[config.mk]
export PLATFORM = asap7
export DESIGN_NAME = mem_arbiter
export DESIGN_NICKNAME = d
export VERILOG_FILES = /design/src/rtl/mem_arbiter.sv
export SDC_FILE = /design/constraint.sdc
export NUM_CORES = 1
export LEC_CHECK = 0
export ABC_AREA = 0
export BUFFER_PORTS_ARGS = -buffer_cell BUFx2_ASAP7_75t_R
export CAP_MARGIN = 20
export CORE_UTILIZATION = 45
export CORNER = BC
export CTS_CLUSTER_SIZE = 14
export DETAILED_ROUTE_END_ITERATION = 16
export PLACE_DENSITY = 0.81
export RECOVER_POWER = 50
export SYNTH_ARGS = -nofsm -noshare
export SYNTH_HDL_FRONTEND = slang
export SYNTH_SLANG_ARGS = --single-unit
[constraint.sdc]
# times in ps, capacitances in fF
create_clock -name clk -period 165 [get_ports clk]
set_input_delay 24.75 -clock clk [delete_from_list [all_inputs] [get_ports clk]]
set_output_delay 24.75 -clock clk [all_outputs]
set_load 3 [all_outputs]
[src/rtl/mem_arbiter.sv]
// mem_arbiter: shares one single-port synchronous RAM between an instruction
// fetch port and a data port. One access per cycle, fixed one-cycle latency,
// data has priority except when a waiting fetch has been passed over
// STARVE_MAX times in a row.
module mem_arbiter #(
    parameter int ADDR_W     = 14,
    parameter int STARVE_MAX = 2
) (
    input  logic              clk,
    input  logic              reset,
    input  logic              i_req,
    input  logic [ADDR_W-1:0] i_addr,
    output logic              i_rdy,
    output logic [31:0]       i_rdata,
    input  logic              d_req,
    input  logic [ADDR_W-1:0] d_addr,
    input  logic [3:0]        d_wmask,
    input  logic [31:0]       d_wdata,
    output logic              d_rdy,
    output logic [31:0]       d_rdata,
    output logic              ram_en,
    output logic [ADDR_W-1:0] ram_addr,
    output logic [3:0]        ram_wmask,
    output logic [31:0]       ram_wdata,
    input  logic [31:0]       ram_rdata
);

    localparam int CW = (STARVE_MAX < 1) ? 1 : $clog2(STARVE_MAX + 1);
    localparam logic [CW-1:0] STARVE_LIM = CW'(STARVE_MAX);

    typedef enum logic [1:0] {
        IDLE,
        RET_I,
        RET_D
    } state_t;

    state_t        state;
    logic [CW-1:0] starve_cnt;
    logic [31:0]   i_rdata_q;
    logic [31:0]   d_rdata_q;
    logic          grant_i;
    logic          grant_d;

    // Grant decision. A port is only ever in flight during its own RET state,
    // where a held req already counts as a new request, so pending == req.
    always_comb begin
        grant_i = 1'b0;
        grant_d = 1'b0;
        if (!reset) begin
            if (i_req && d_req) begin
                if (starve_cnt == STARVE_LIM) grant_i = 1'b1;
                else                          grant_d = 1'b1;
            end else if (i_req) begin
                grant_i = 1'b1;
            end else if (d_req) begin
                grant_d = 1'b1;
            end
        end
    end

    // RAM request mux and return-path outputs.
    always_comb begin
        ram_en    = grant_i | grant_d;
        ram_addr  = grant_i ? i_addr : d_addr;
        ram_wmask = grant_d ? d_wmask : '0;
        ram_wdata = d_wdata;
        i_rdy     = (state == RET_I) && !reset;
        d_rdy     = (state == RET_D) && !reset;
        i_rdata   = reset ? '0 : (i_rdy ? ram_rdata : i_rdata_q);
        d_rdata   = reset ? '0 : (d_rdy ? ram_rdata : d_rdata_q);
    end

    // State, starvation counter and held read data.
    always_ff @(posedge clk) begin
        if (reset) begin
            state      <= IDLE;
            starve_cnt <= '0;
            i_rdata_q  <= '0;
            d_rdata_q  <= '0;
        end else begin
            if (grant_i)      state <= RET_I;
            else if (grant_d) state <= RET_D;
            else              state <= IDLE;

            if (grant_i)
                starve_cnt <= '0;
            else if (grant_d && i_req && starve_cnt != STARVE_LIM)
                starve_cnt <= starve_cnt + 1'b1;

            if (i_rdy) i_rdata_q <= ram_rdata;
            if (d_rdy) d_rdata_q <= ram_rdata;
        end
    end

endmodule

==> out/metrics.yaml, run 1 <==
fin_ws_ps: -57.2
peakVddDrop_v: 0.0111
syn2layout_area_growth_pct: 43.0
cellLeakagePower_nw: 54.1
synth_area_um2: 51.5
syn_inst: 411
avgSynthCellArea_um2: 0.125
cp.arrival_ps: 197
io_buffers: 152
place_congestion: 0.569
synthesis.nets: 511
yosysMostFrequentCell: "OA211x2"
grt_max_degree: 35
grt_util_m4_pct: 5.42
drc: 0
yosysWarnings: 1
cts_tree: "built"
final_hold_viol_count: 0
drt_wl_total_um: 1350
ys_types: 19
min_path_cells: 3
antenna_cells: 0
dieWidth_um: 12.7
failed_checks: "negative setup slack"
hpwl_um: 943
timing.rr.start: "state[0]$_SDFF_PP0_"
rsz0062_at_grt: "true"
ios: 217
powerDensity_nw_per_um2: 21400
hold_end: "state[0]$_SDFF_PP0_"
ys_seq_area_share_pct: 38.5
path_clk_slew_ps: 15
fin_skew_ps: 2.05
netlist_top_cells_area: "DFFHQNx1 38%, OA211x2 18%, OR3x1 11%, BUFx2 6.8%, AO211x2 6.3%"
core-area_um2: 112
fp.dieArea_um2: 161
crit_type: "flip-flop to output port"
busiest_layer: "M2"
viasPerCell: 6.83
fin_crit_sh_pct: 135
grt_use_m2_pct: 20.8
relSlewSlack_pct: 86.3
ant_nets: 0
worstMarginPinSlew_ps: 43.8
final_cell_count_no_fill: 639
nFillCells: 543
finalSetupTns_ps: -4236
dr.pass1.iters: 4
timing.rr.end: "d_rdata_q[25]$_DFF_P_"
status: "finished with violations"
clockRootBuffer: "BUFx4"
worstSetupStartpointType: "flip-flop"
cts-htree-levels: 3
layout_min_cycle_time_ps: 222
setup_violations: 84
drv_slew: 0
clock-sinks: 68
maxCapViolations: 0
num_vias: 4362
fmax_ghz: 4.50
synth_top_area_cell: "DFFHQNx1"
drtIter0Drc: 93
avgRoutedWirePerCell_um: 2.11
grt_pass1_wl_um: 2070
clkLatencyLatePin_ps: 46
rows: 39
synth_top_area_share_pct: 38.5
die_h_um: 12.7
r2r_setup_slack_ps: 14
synth_common_cells: "78 x OA211x2, 68 x DFFHQNx1, 65 x INVx1, 65 x OR3x1, 48 x BUFx2"
hp-start: "i_req"
grt_pass1_vias: 4196
crit_path_end_kind: "output port"
ys_ff_latch: 68
overflow: 0
drive_above_1_share_pct: 60.6
cts_buffers: 9
dp.cells: 601
initial_utilization_pct: 46.0
worstPathMaxFanout: 7
r2r_cells: 6
register_area_um2: 19.8
nNetsFinal: 658
clockBufferDepth: 2
grt_use_m3_pct: 18.0
crit_required_ps: 140
synthFlopType: "DFFHQNx1"
hp-class: "input pin to flip-flop"
grt.total_usage_pct: 9.86
multi_input_area_um2: 23.1
ys_async_sr_fraction_pct: 0
layout by cell type, fill, tap and decap left out, types with 2 or more instances in the layout:
| cell | instances |
|---|---|
| AND4x2 | 2 |
| NOR2x1 | 2 |
| INVx1 | 65 |
| AND3x1 | 21 |
| OA211x2 | 78 |
| AO211x2 | 14 |
| AND2x2 | 2 |
| BUFx12f | 8 |
| BUFx3 | 26 |
| AND2x4 | 4 |
| BUFx6f | 96 |
| DFFHQNx1 | 67 |
| INVx3 | 2 |
| OR3x1 | 65 |
| BUFx4 | 9 |
| BUFx2 | 74 |
| BUFx4f | 2 |
| OA21x2 | 17 |
how the worst max path moves through the flow:
| stage | start | to | cells past startpoint |
|---|---|---|---|
| final | state[0]$_SDFF_PP0_ | d_rdata[2] | 6 |
| after global routing | state[0]$_SDFF_PP0_ | d_rdata[4] | 6 |
| after CTS | state[0]$_SDFF_PP0_ | i_rdata[5] | 5 |
| after detailed placement | state[0]$_SDFF_PP0_ | d_rdata[6] | 4 |
| after global placement | state[0]$_SDFF_PP0_ | d_rdata[4] | 4 |
| after floorplan | state[0]$_SDFF_PP0_ | i_rdata[10] | 4 |
flip-flops by register name, indices dropped and copies added (netlist names):
| register | count |
|---|---|
| d_rdata_q | 32 |
| starve_cnt | 2 |
| state | 2 |
| i_rdata_q | 32 |
power by group:
part           internal [W]  switching (W)  total [W]
registers          0.000669      0.0000114   0.000680
logic              0.000272       0.000202   0.000475
clock network      0.000210       0.000213   0.000423
total               0.00115       0.000427    0.00158
critical path, cell delays in order (launching register included):
cell	delay, ps
DFFHQNx2	46
BUFx6f	16
INVx6	8
BUFx6f	15
OR3x1	21
OA211x2	29
BUFx6f	15
routing by layer:
metal / share of wire (%) / routed length (um)
M7: 0 / 0
M5: 5.6 / 76
M6: 0.15 / 2
M3: 45 / 611
M4: 14 / 186
M2: 35 / 475
cell families after synthesis:
| logic type | Yosys count | synth area share, % |
|---|---|---|
| buffers and inverters | 139 | 17.7 |
| AO/OA/AOI/OAI | 110 | 27.6 |
| flip-flops | 68 | 38.5 |
| AND/OR/NAND/NOR | 94 | 16.2 |
layout make-up:
cell class | instances | area share, %
clock buffers | 13 | 1.98
flip-flops and latches | 68 | 26.9
multi-input cells | 207 | 31.3
repair buffers | 203 | 32.2
clock inverters | 1 | 0.0990
well taps | 78 | 3.09
inverters | 69 | 4.39
what timing repair did:
action,4_1_cts,5_1_grt
cloned,6,1
setup buffers,7,9
endpoints found under the hold margin,1,0
hold buffers,1,0
endpoints found under the setup margin,84,84
pin swaps,41,8
gates resized for setup,166,30
per-stage QoR:
step           worst slack, ps  hold WS (ps)  area (um2)  utilization, %  power, W
5_1_grt                  -62.1          9.36        73.7            65.8   0.00162
3_3_place_gp             -15.4          49.6        62.4            55.7   0.00106
6_report                 -57.2          10.3        73.7            65.8   0.00158
2_1_floorplan             4.09          44.7        51.5               -  0.000970
4_1_cts                  -56.5          9.33        71.0            63.4   0.00156
3_5_place_dp             -17.5          49.6        62.4            55.7   0.00106
Power figures use the tool's default switching activity.
==> run 2, diff against run 1 <==
--- a/config.mk
+++ b/config.mk
@@ -12,6 +12,7 @@
 export CORNER = BC
 export CTS_CLUSTER_SIZE = 14
 export DETAILED_ROUTE_END_ITERATION = 16
+export MAX_ROUTING_LAYER = M5
 export PLACE_DENSITY = 0.81
 export RECOVER_POWER = 50
 export SYNTH_ARGS = -nofsm -noshare
==> out/metrics.yaml, run 2 (synthesis results as in run 1) <==
fin_ws_ps: -58.1  # was -57.2 ps
crit_type: "flip-flop to output port"  # unchanged
dr_wl_m4_um: 186  # unchanged
clockBufferDepth: 2  # unchanged
min_path_cells: 3  # unchanged
cellLeakagePower_nw: 51.2  # was 54.1 nW
place_ws_ps: -19.1  # was -17.5 ps
path_clk_slew_ps: 16  # was 15 ps
grt_max_degree: 36  # was 35
clockRootBuffer: "BUFx4"  # unchanged
peakVddDrop_v: 0.0110  # was 0.0111 V
worstPathMaxFanout: 12  # was 7
grt.total_usage_pct: 12.5  # was 9.86%
finalSetupTns_ps: -4275  # was -4236 ps
crit_required_ps: 140  # about the same
drtIter0Drc: 113  # was 93
cts_tree: "built"  # unchanged
fin_skew_ps: 2.38  # was 2.05 ps
largest_registers: "d_rdata_q (32), i_rdata_q (32)"  # unchanged
status: "finished with violations"  # unchanged
m2_length_um: 495  # was 475 um
fin_util_pct: 64.2  # was 65.8%
num_vias: 4440  # was 4362
mostFrequentLayoutCell: "BUFx6f"  # unchanged
core-area_um2: 112  # unchanged
clkLatencyLatePin_ps: 46  # about the same
rows: 39  # unchanged
place_congestion: 0.601  # was 0.569
setup_violations: 84  # unchanged
grt_pass1_vias: 4083  # was 4196
drt_wl_total_um: 1390  # was 1350 um
clock-sinks: 68  # unchanged
initial_utilization_pct: 46.0  # unchanged
antenna_cells: 0  # unchanged
overflow: 0  # unchanged
powerDensity_nw_per_um2: 21800  # was 21400 nW/um2
fin_crit_sh_pct: 135  # about the same
failed_checks: "negative setup slack"  # unchanged
ios: 217  # unchanged
hp-class: "input pin to flip-flop"  # unchanged
dieWidth_um: 12.7  # unchanged
worstSetupStartpointType: "flip-flop"  # unchanged
cts-htree-levels: 3  # unchanged
final_cell_mix: "80 x BUFx6f, 78 x OA211x2, 74 x BUFx2"  # was 96 x BUFx6f, 78 x OA211x2, 74 x BUFx2
cts_buffers: 9  # unchanged
wl_m3_um: 633  # was 611 um
final_hold_viol_count: 0  # unchanged
viasPerCell: 6.94  # was 6.83
dpl_cell_area_um2: 62.4  # about the same
relSlewSlack_pct: 85.8  # was 86.3%
layout_min_cycle_time_ps: 223  # was 222 ps
drv_slew: 0  # unchanged
fp.dieArea_um2: 161  # unchanged
maxCapViolations: 0  # unchanged
fin_area_um2: 72.0  # was 73.7 um2
nNetsFinal: 658  # unchanged
crit_path_end_kind: "output port"  # unchanged
ant_nets: 0  # unchanged
io_buffers: 152  # unchanged
fin_hold_ws_ps: 10.2  # was 10.3 ps
die_h_um: 12.7  # unchanged
avgRoutedWirePerCell_um: 2.17  # was 2.11 um
drive_above_1_share_pct: 60.7  # was 60.6%
syn2layout_area_growth_pct: 39.7  # was 43.0%
dr.pass1.iters: 4  # unchanged
hpwl_um: 946  # was 943 um
r2r_cells: 5  # was 6
grt_pass1_wl_um: 2000  # was 2070 um
rsz0062_at_grt: "true"  # unchanged
drc: 0  # unchanged
fmax_ghz: 4.48  # was 4.50 GHz
worstMarginPinSlew_ps: 45.5  # was 43.8 ps
cp.arrival_ps: 198  # was 197 ps
[run 2: cell types whose count changed in the layout (fill, tap and decap cells not counted)]
| cell | previous run | this run |
|---|---|---|
| INVx6 | 1 | 0 |
| BUFx3 | 26 | 46 |
| BUFx12f | 8 | 3 |
| INVx4 | 0 | 1 |
| BUFx6f | 96 | 80 |
| BUFx4f | 2 | 4 |
[run 2: through the flow]
step / total power [W] / instances
after floorplan: 0.000970 / 411
after global placement: 0.00106 / 601
after detailed placement: 0.00106 / 601
after CTS: 0.00151 / 624
after global routing: 0.00161 / 640
final: 0.00157 / 640
[run 2: final timing paths]
path	endpoint	slack, ps	startpoint
worst max-delay path	i_rdata[14]	-58	state[0]$_SDFF_PP0_
worst min-delay path	state[0]$_SDFF_PP0_	10	i_req
worst max register to register	d_rdata_q[5]$_DFF_P_	13	state[0]$_SDFF_PP0_
worst min register to register	d_rdata_q[24]$_DFF_P_	51	d_rdata_q[24]$_DFF_P_
[run 2: layout make-up]
class	count	area (um2)
fill	526	40.1
inverter	69	3.21
sequential	68	19.8
clock inverter	1	0.0729
multi-input combinational	207	23.1
timing repair buffer	203	22.0
tap	78	2.27
clock buffer	14	1.49
[run 2: critical path, cell delays in order (launching register included)]
cell	delay, ps
DFFHQNx2	51
BUFx6f	19
BUFx6f	16
OR3x1	21
OA211x2	27
BUFx3	16
[run 2: timing repair]
item                       4_1_cts  5_1_grt
pin swaps                       11       30
setup endpoints to repair       84       84
hold endpoints to repair         1        0
hold buffers                     1        0
resized for setup               60      112
cloned                           3        5
setup buffers                    4       11
[run 2: power breakdown]
part | switching [W] | internal [W] | leakage (nW)
logic | 0.000200 | 0.000259 | 38.9
clock network | 0.000216 | 0.000211 | 1.18
registers | 0.0000117 | 0.000669 | 11.1
total | 0.000428 | 0.00114 | 51.2
[run 2: metal layers]
metal  track usage [%]  up-vias  share of wire [%]
M7                   -        -                  0
M1                   -     1685                  -
M5                4.01        0                5.3
M3                16.9      392                 46
M6                   -        0                  0
M2                20.7     2221                 36
M4                6.05      142                 13
==> run 3, diff against run 2 <==
--- a/config.mk
+++ b/config.mk
@@ -8,12 +8,12 @@
 export ABC_AREA = 0
 export BUFFER_PORTS_ARGS = -buffer_cell BUFx2_ASAP7_75t_R
 export CAP_MARGIN = 20
-export CORE_UTILIZATION = 45
+export CORE_UTILIZATION = 40
 export CORNER = BC
 export CTS_CLUSTER_SIZE = 14
 export DETAILED_ROUTE_END_ITERATION = 16
 export MAX_ROUTING_LAYER = M5
-export PLACE_DENSITY = 0.81
+export PLACE_DENSITY = 0.74
 export RECOVER_POWER = 50
 export SYNTH_ARGS = -nofsm -noshare
 export SYNTH_HDL_FRONTEND = slang
==> out/metrics.yaml, run 3 (synthesis results as in run 1) <==
peakVddDrop_v: 0.0126  # was 0.0110 V
dr.pass1.iters: 4  # unchanged
clock-sinks: 68  # unchanged
crit_required_ps: 140  # about the same
p_switching_w: 0.000415  # was 0.000428 W
hp-start: "i_req"  # unchanged
syn2layout_area_growth_pct: 35.0  # was 39.7%
overflow: 0  # unchanged
ant_nets: 0  # unchanged
grt_pass1_wl_um: 1980  # was 2000 um
fp.dieArea_um2: 178  # was 161 um2
dpl_cell_area_um2: 62.7  # was 62.4 um2
fin_crit_sh_pct: 134  # was 135%
setup_violations: 84  # unchanged
cellLeakagePower_nw: 48.1  # was 51.2 nW
crit_path_end_kind: "output port"  # unchanged
clkLatencyLatePin_ps: 45  # was 46 ps
nFillCells: 638  # was 526
io_buffers: 152  # unchanged
drtIter0Drc: 95  # was 113
worstMarginPinSlew_ps: 50.8  # was 45.5 ps
rows: 41  # was 39
clockRootBuffer: "BUFx4"  # unchanged
core-area_um2: 125  # was 112 um2
grt_pass1_vias: 4062  # was 4083
crit_type: "flip-flop to output port"  # unchanged
cp.arrival_ps: 196  # was 198 ps
maxCapViolations: 0  # unchanged
fin_area_um2: 69.5  # was 72.0 um2
die_h_um: 13.3  # was 12.7 um
layout_min_cycle_time_ps: 220  # was 223 ps
p_seq_share_pct: 44.9  # was 43.4%
hp-class: "input pin to flip-flop"  # unchanged
ios: 217  # unchanged
power_w: 0.00152  # was 0.00157 W
grt.total_usage_pct: 11.2  # was 12.5%
num_vias: 4208  # was 4440
clockBufferDepth: 2  # unchanged
rsz0062_at_grt: "true"  # unchanged
fin_hold_ws_ps: 12.1  # was 10.2 ps
failed_checks: "negative setup slack"  # unchanged
drc: 0  # unchanged
timing.rr.start: "state[0]$_SDFF_PP0_"  # unchanged
nNetsFinal: 643  # was 658
avgRoutedWirePerCell_um: 2.01  # was 2.17 um
path_clk_slew_ps: 16  # about the same
pwr-share-comb_pct: 28.4  # was 29.3%
final_hold_viol_count: 0  # unchanged
fmax_ghz: 4.54  # was 4.48 GHz
status: "finished with violations"  # unchanged
powerDensity_nw_per_um2: 21800  # about the same
cts_tree: "built"  # unchanged
mostFrequentLayoutCell: "BUFx2"  # was BUFx6f
hpwl_um: 958  # was 946 um
final_cell_mix: "88 x BUFx2, 78 x OA211x2, 68 x BUFx6f"  # was 80 x BUFx6f, 78 x OA211x2, 74 x BUFx2
drt_wl_total_um: 1270  # was 1390 um
drv_slew: 0  # unchanged
place_congestion: 0.605  # was 0.601
worstPathMaxFanout: 4  # was 12
fin_util_pct: 55.7  # was 64.2%
fin_skew_ps: 2.23  # was 2.38 ps
crit_start: "state[0]$_SDFF_PP0_"  # unchanged
drive_above_1_share_pct: 59.7  # was 60.7%
clockPowerShare_pct: 26.7  # was 27.3%
dieWidth_um: 13.3  # was 12.7 um
viasPerCell: 6.68  # was 6.94
largest_registers: "d_rdata_q (32), i_rdata_q (32)"  # unchanged
p_int_w: 0.00110  # was 0.00114 W
antenna_cells: 0  # unchanged
grt_max_degree: 40  # was 36
fin_ws_ps: -55.3  # was -58.1 ps
relSlewSlack_pct: 84.1  # was 85.8%
cts-htree-levels: 3  # unchanged
cts_buffers: 9  # unchanged
swShare_pct: 27.4  # was 27.3%
worstSetupStartpointType: "flip-flop"  # unchanged
initial_utilization_pct: 41.2  # was 46.0%
r2r_setup_slack_ps: 13  # about the same
-- run 3: timing repair --
action / in CTS / in global routing
hold buffers: 0 / 0
gates resized for setup: 114 / 23
gates cloned: 2 / 0
endpoints found under the setup margin: 84 / 84
setup buffers: 3 / 2
pin swaps: 22 / 14
-- run 3: through the flow --
stage	setup TNS [ps]	std cells	setup WS [ps]
after floorplan	0	411	4.09
after global placement	-299	607	-7.53
after detailed placement	-375	607	-9.35
after CTS	-4074	628	-55.4
after global routing	-4722	630	-61.9
final	-4088	630	-55.3
-- run 3: per-layer routing --
| layer | wire length, um | GRT usage, % |
|---|---|---|
| M7 | 0 | - |
| M3 | 556 | 15.8 |
| M5 | 72 | 3.43 |
| M4 | 156 | 4.92 |
| M6 | 0 | - |
| M2 | 481 | 18.0 |
-- run 3: worst paths after layout --
check,end,cells after the start
min reg2reg,i_rdata_q[28]$_DFF_P_,2
max,i_rdata[0],5
min,state[0]$_SDFF_PP0_,3
max reg2reg,i_rdata_q[31]$_DFF_P_,5
-- run 3: power groups by stage --
stage                     Clock, W  Sequential (W)  Combinational (W)
after detailed placement         0        0.000701           0.000361
after global routing      0.000430        0.000681           0.000447
after global placement           0        0.000701           0.000358
after floorplan                  0        0.000700           0.000270
final                     0.000405        0.000680           0.000431
after CTS                 0.000411        0.000681           0.000421
-- run 3: layout make-up --
type / count / area (um2) / share of cell area (%)
well taps: 82 / 2.39 / 3.44
clock inverters: 1 / 0.0729 / 0.105
repair buffers: 191 / 20.0 / 28.8
inverters: 69 / 3.18 / 4.57
multi-input cells: 204 / 22.6 / 32.5
flip-flops and latches: 68 / 19.8 / 28.5
clock buffers: 15 / 1.44 / 2.08
-- run 3: worst max-delay path, cell delays in order (launching register included) --
cell and delay [ps]:
DFFHQNx2 53, BUFx6f 19, BUFx3 14, OR3x1 20, OA211x2 30, BUFx6f 14
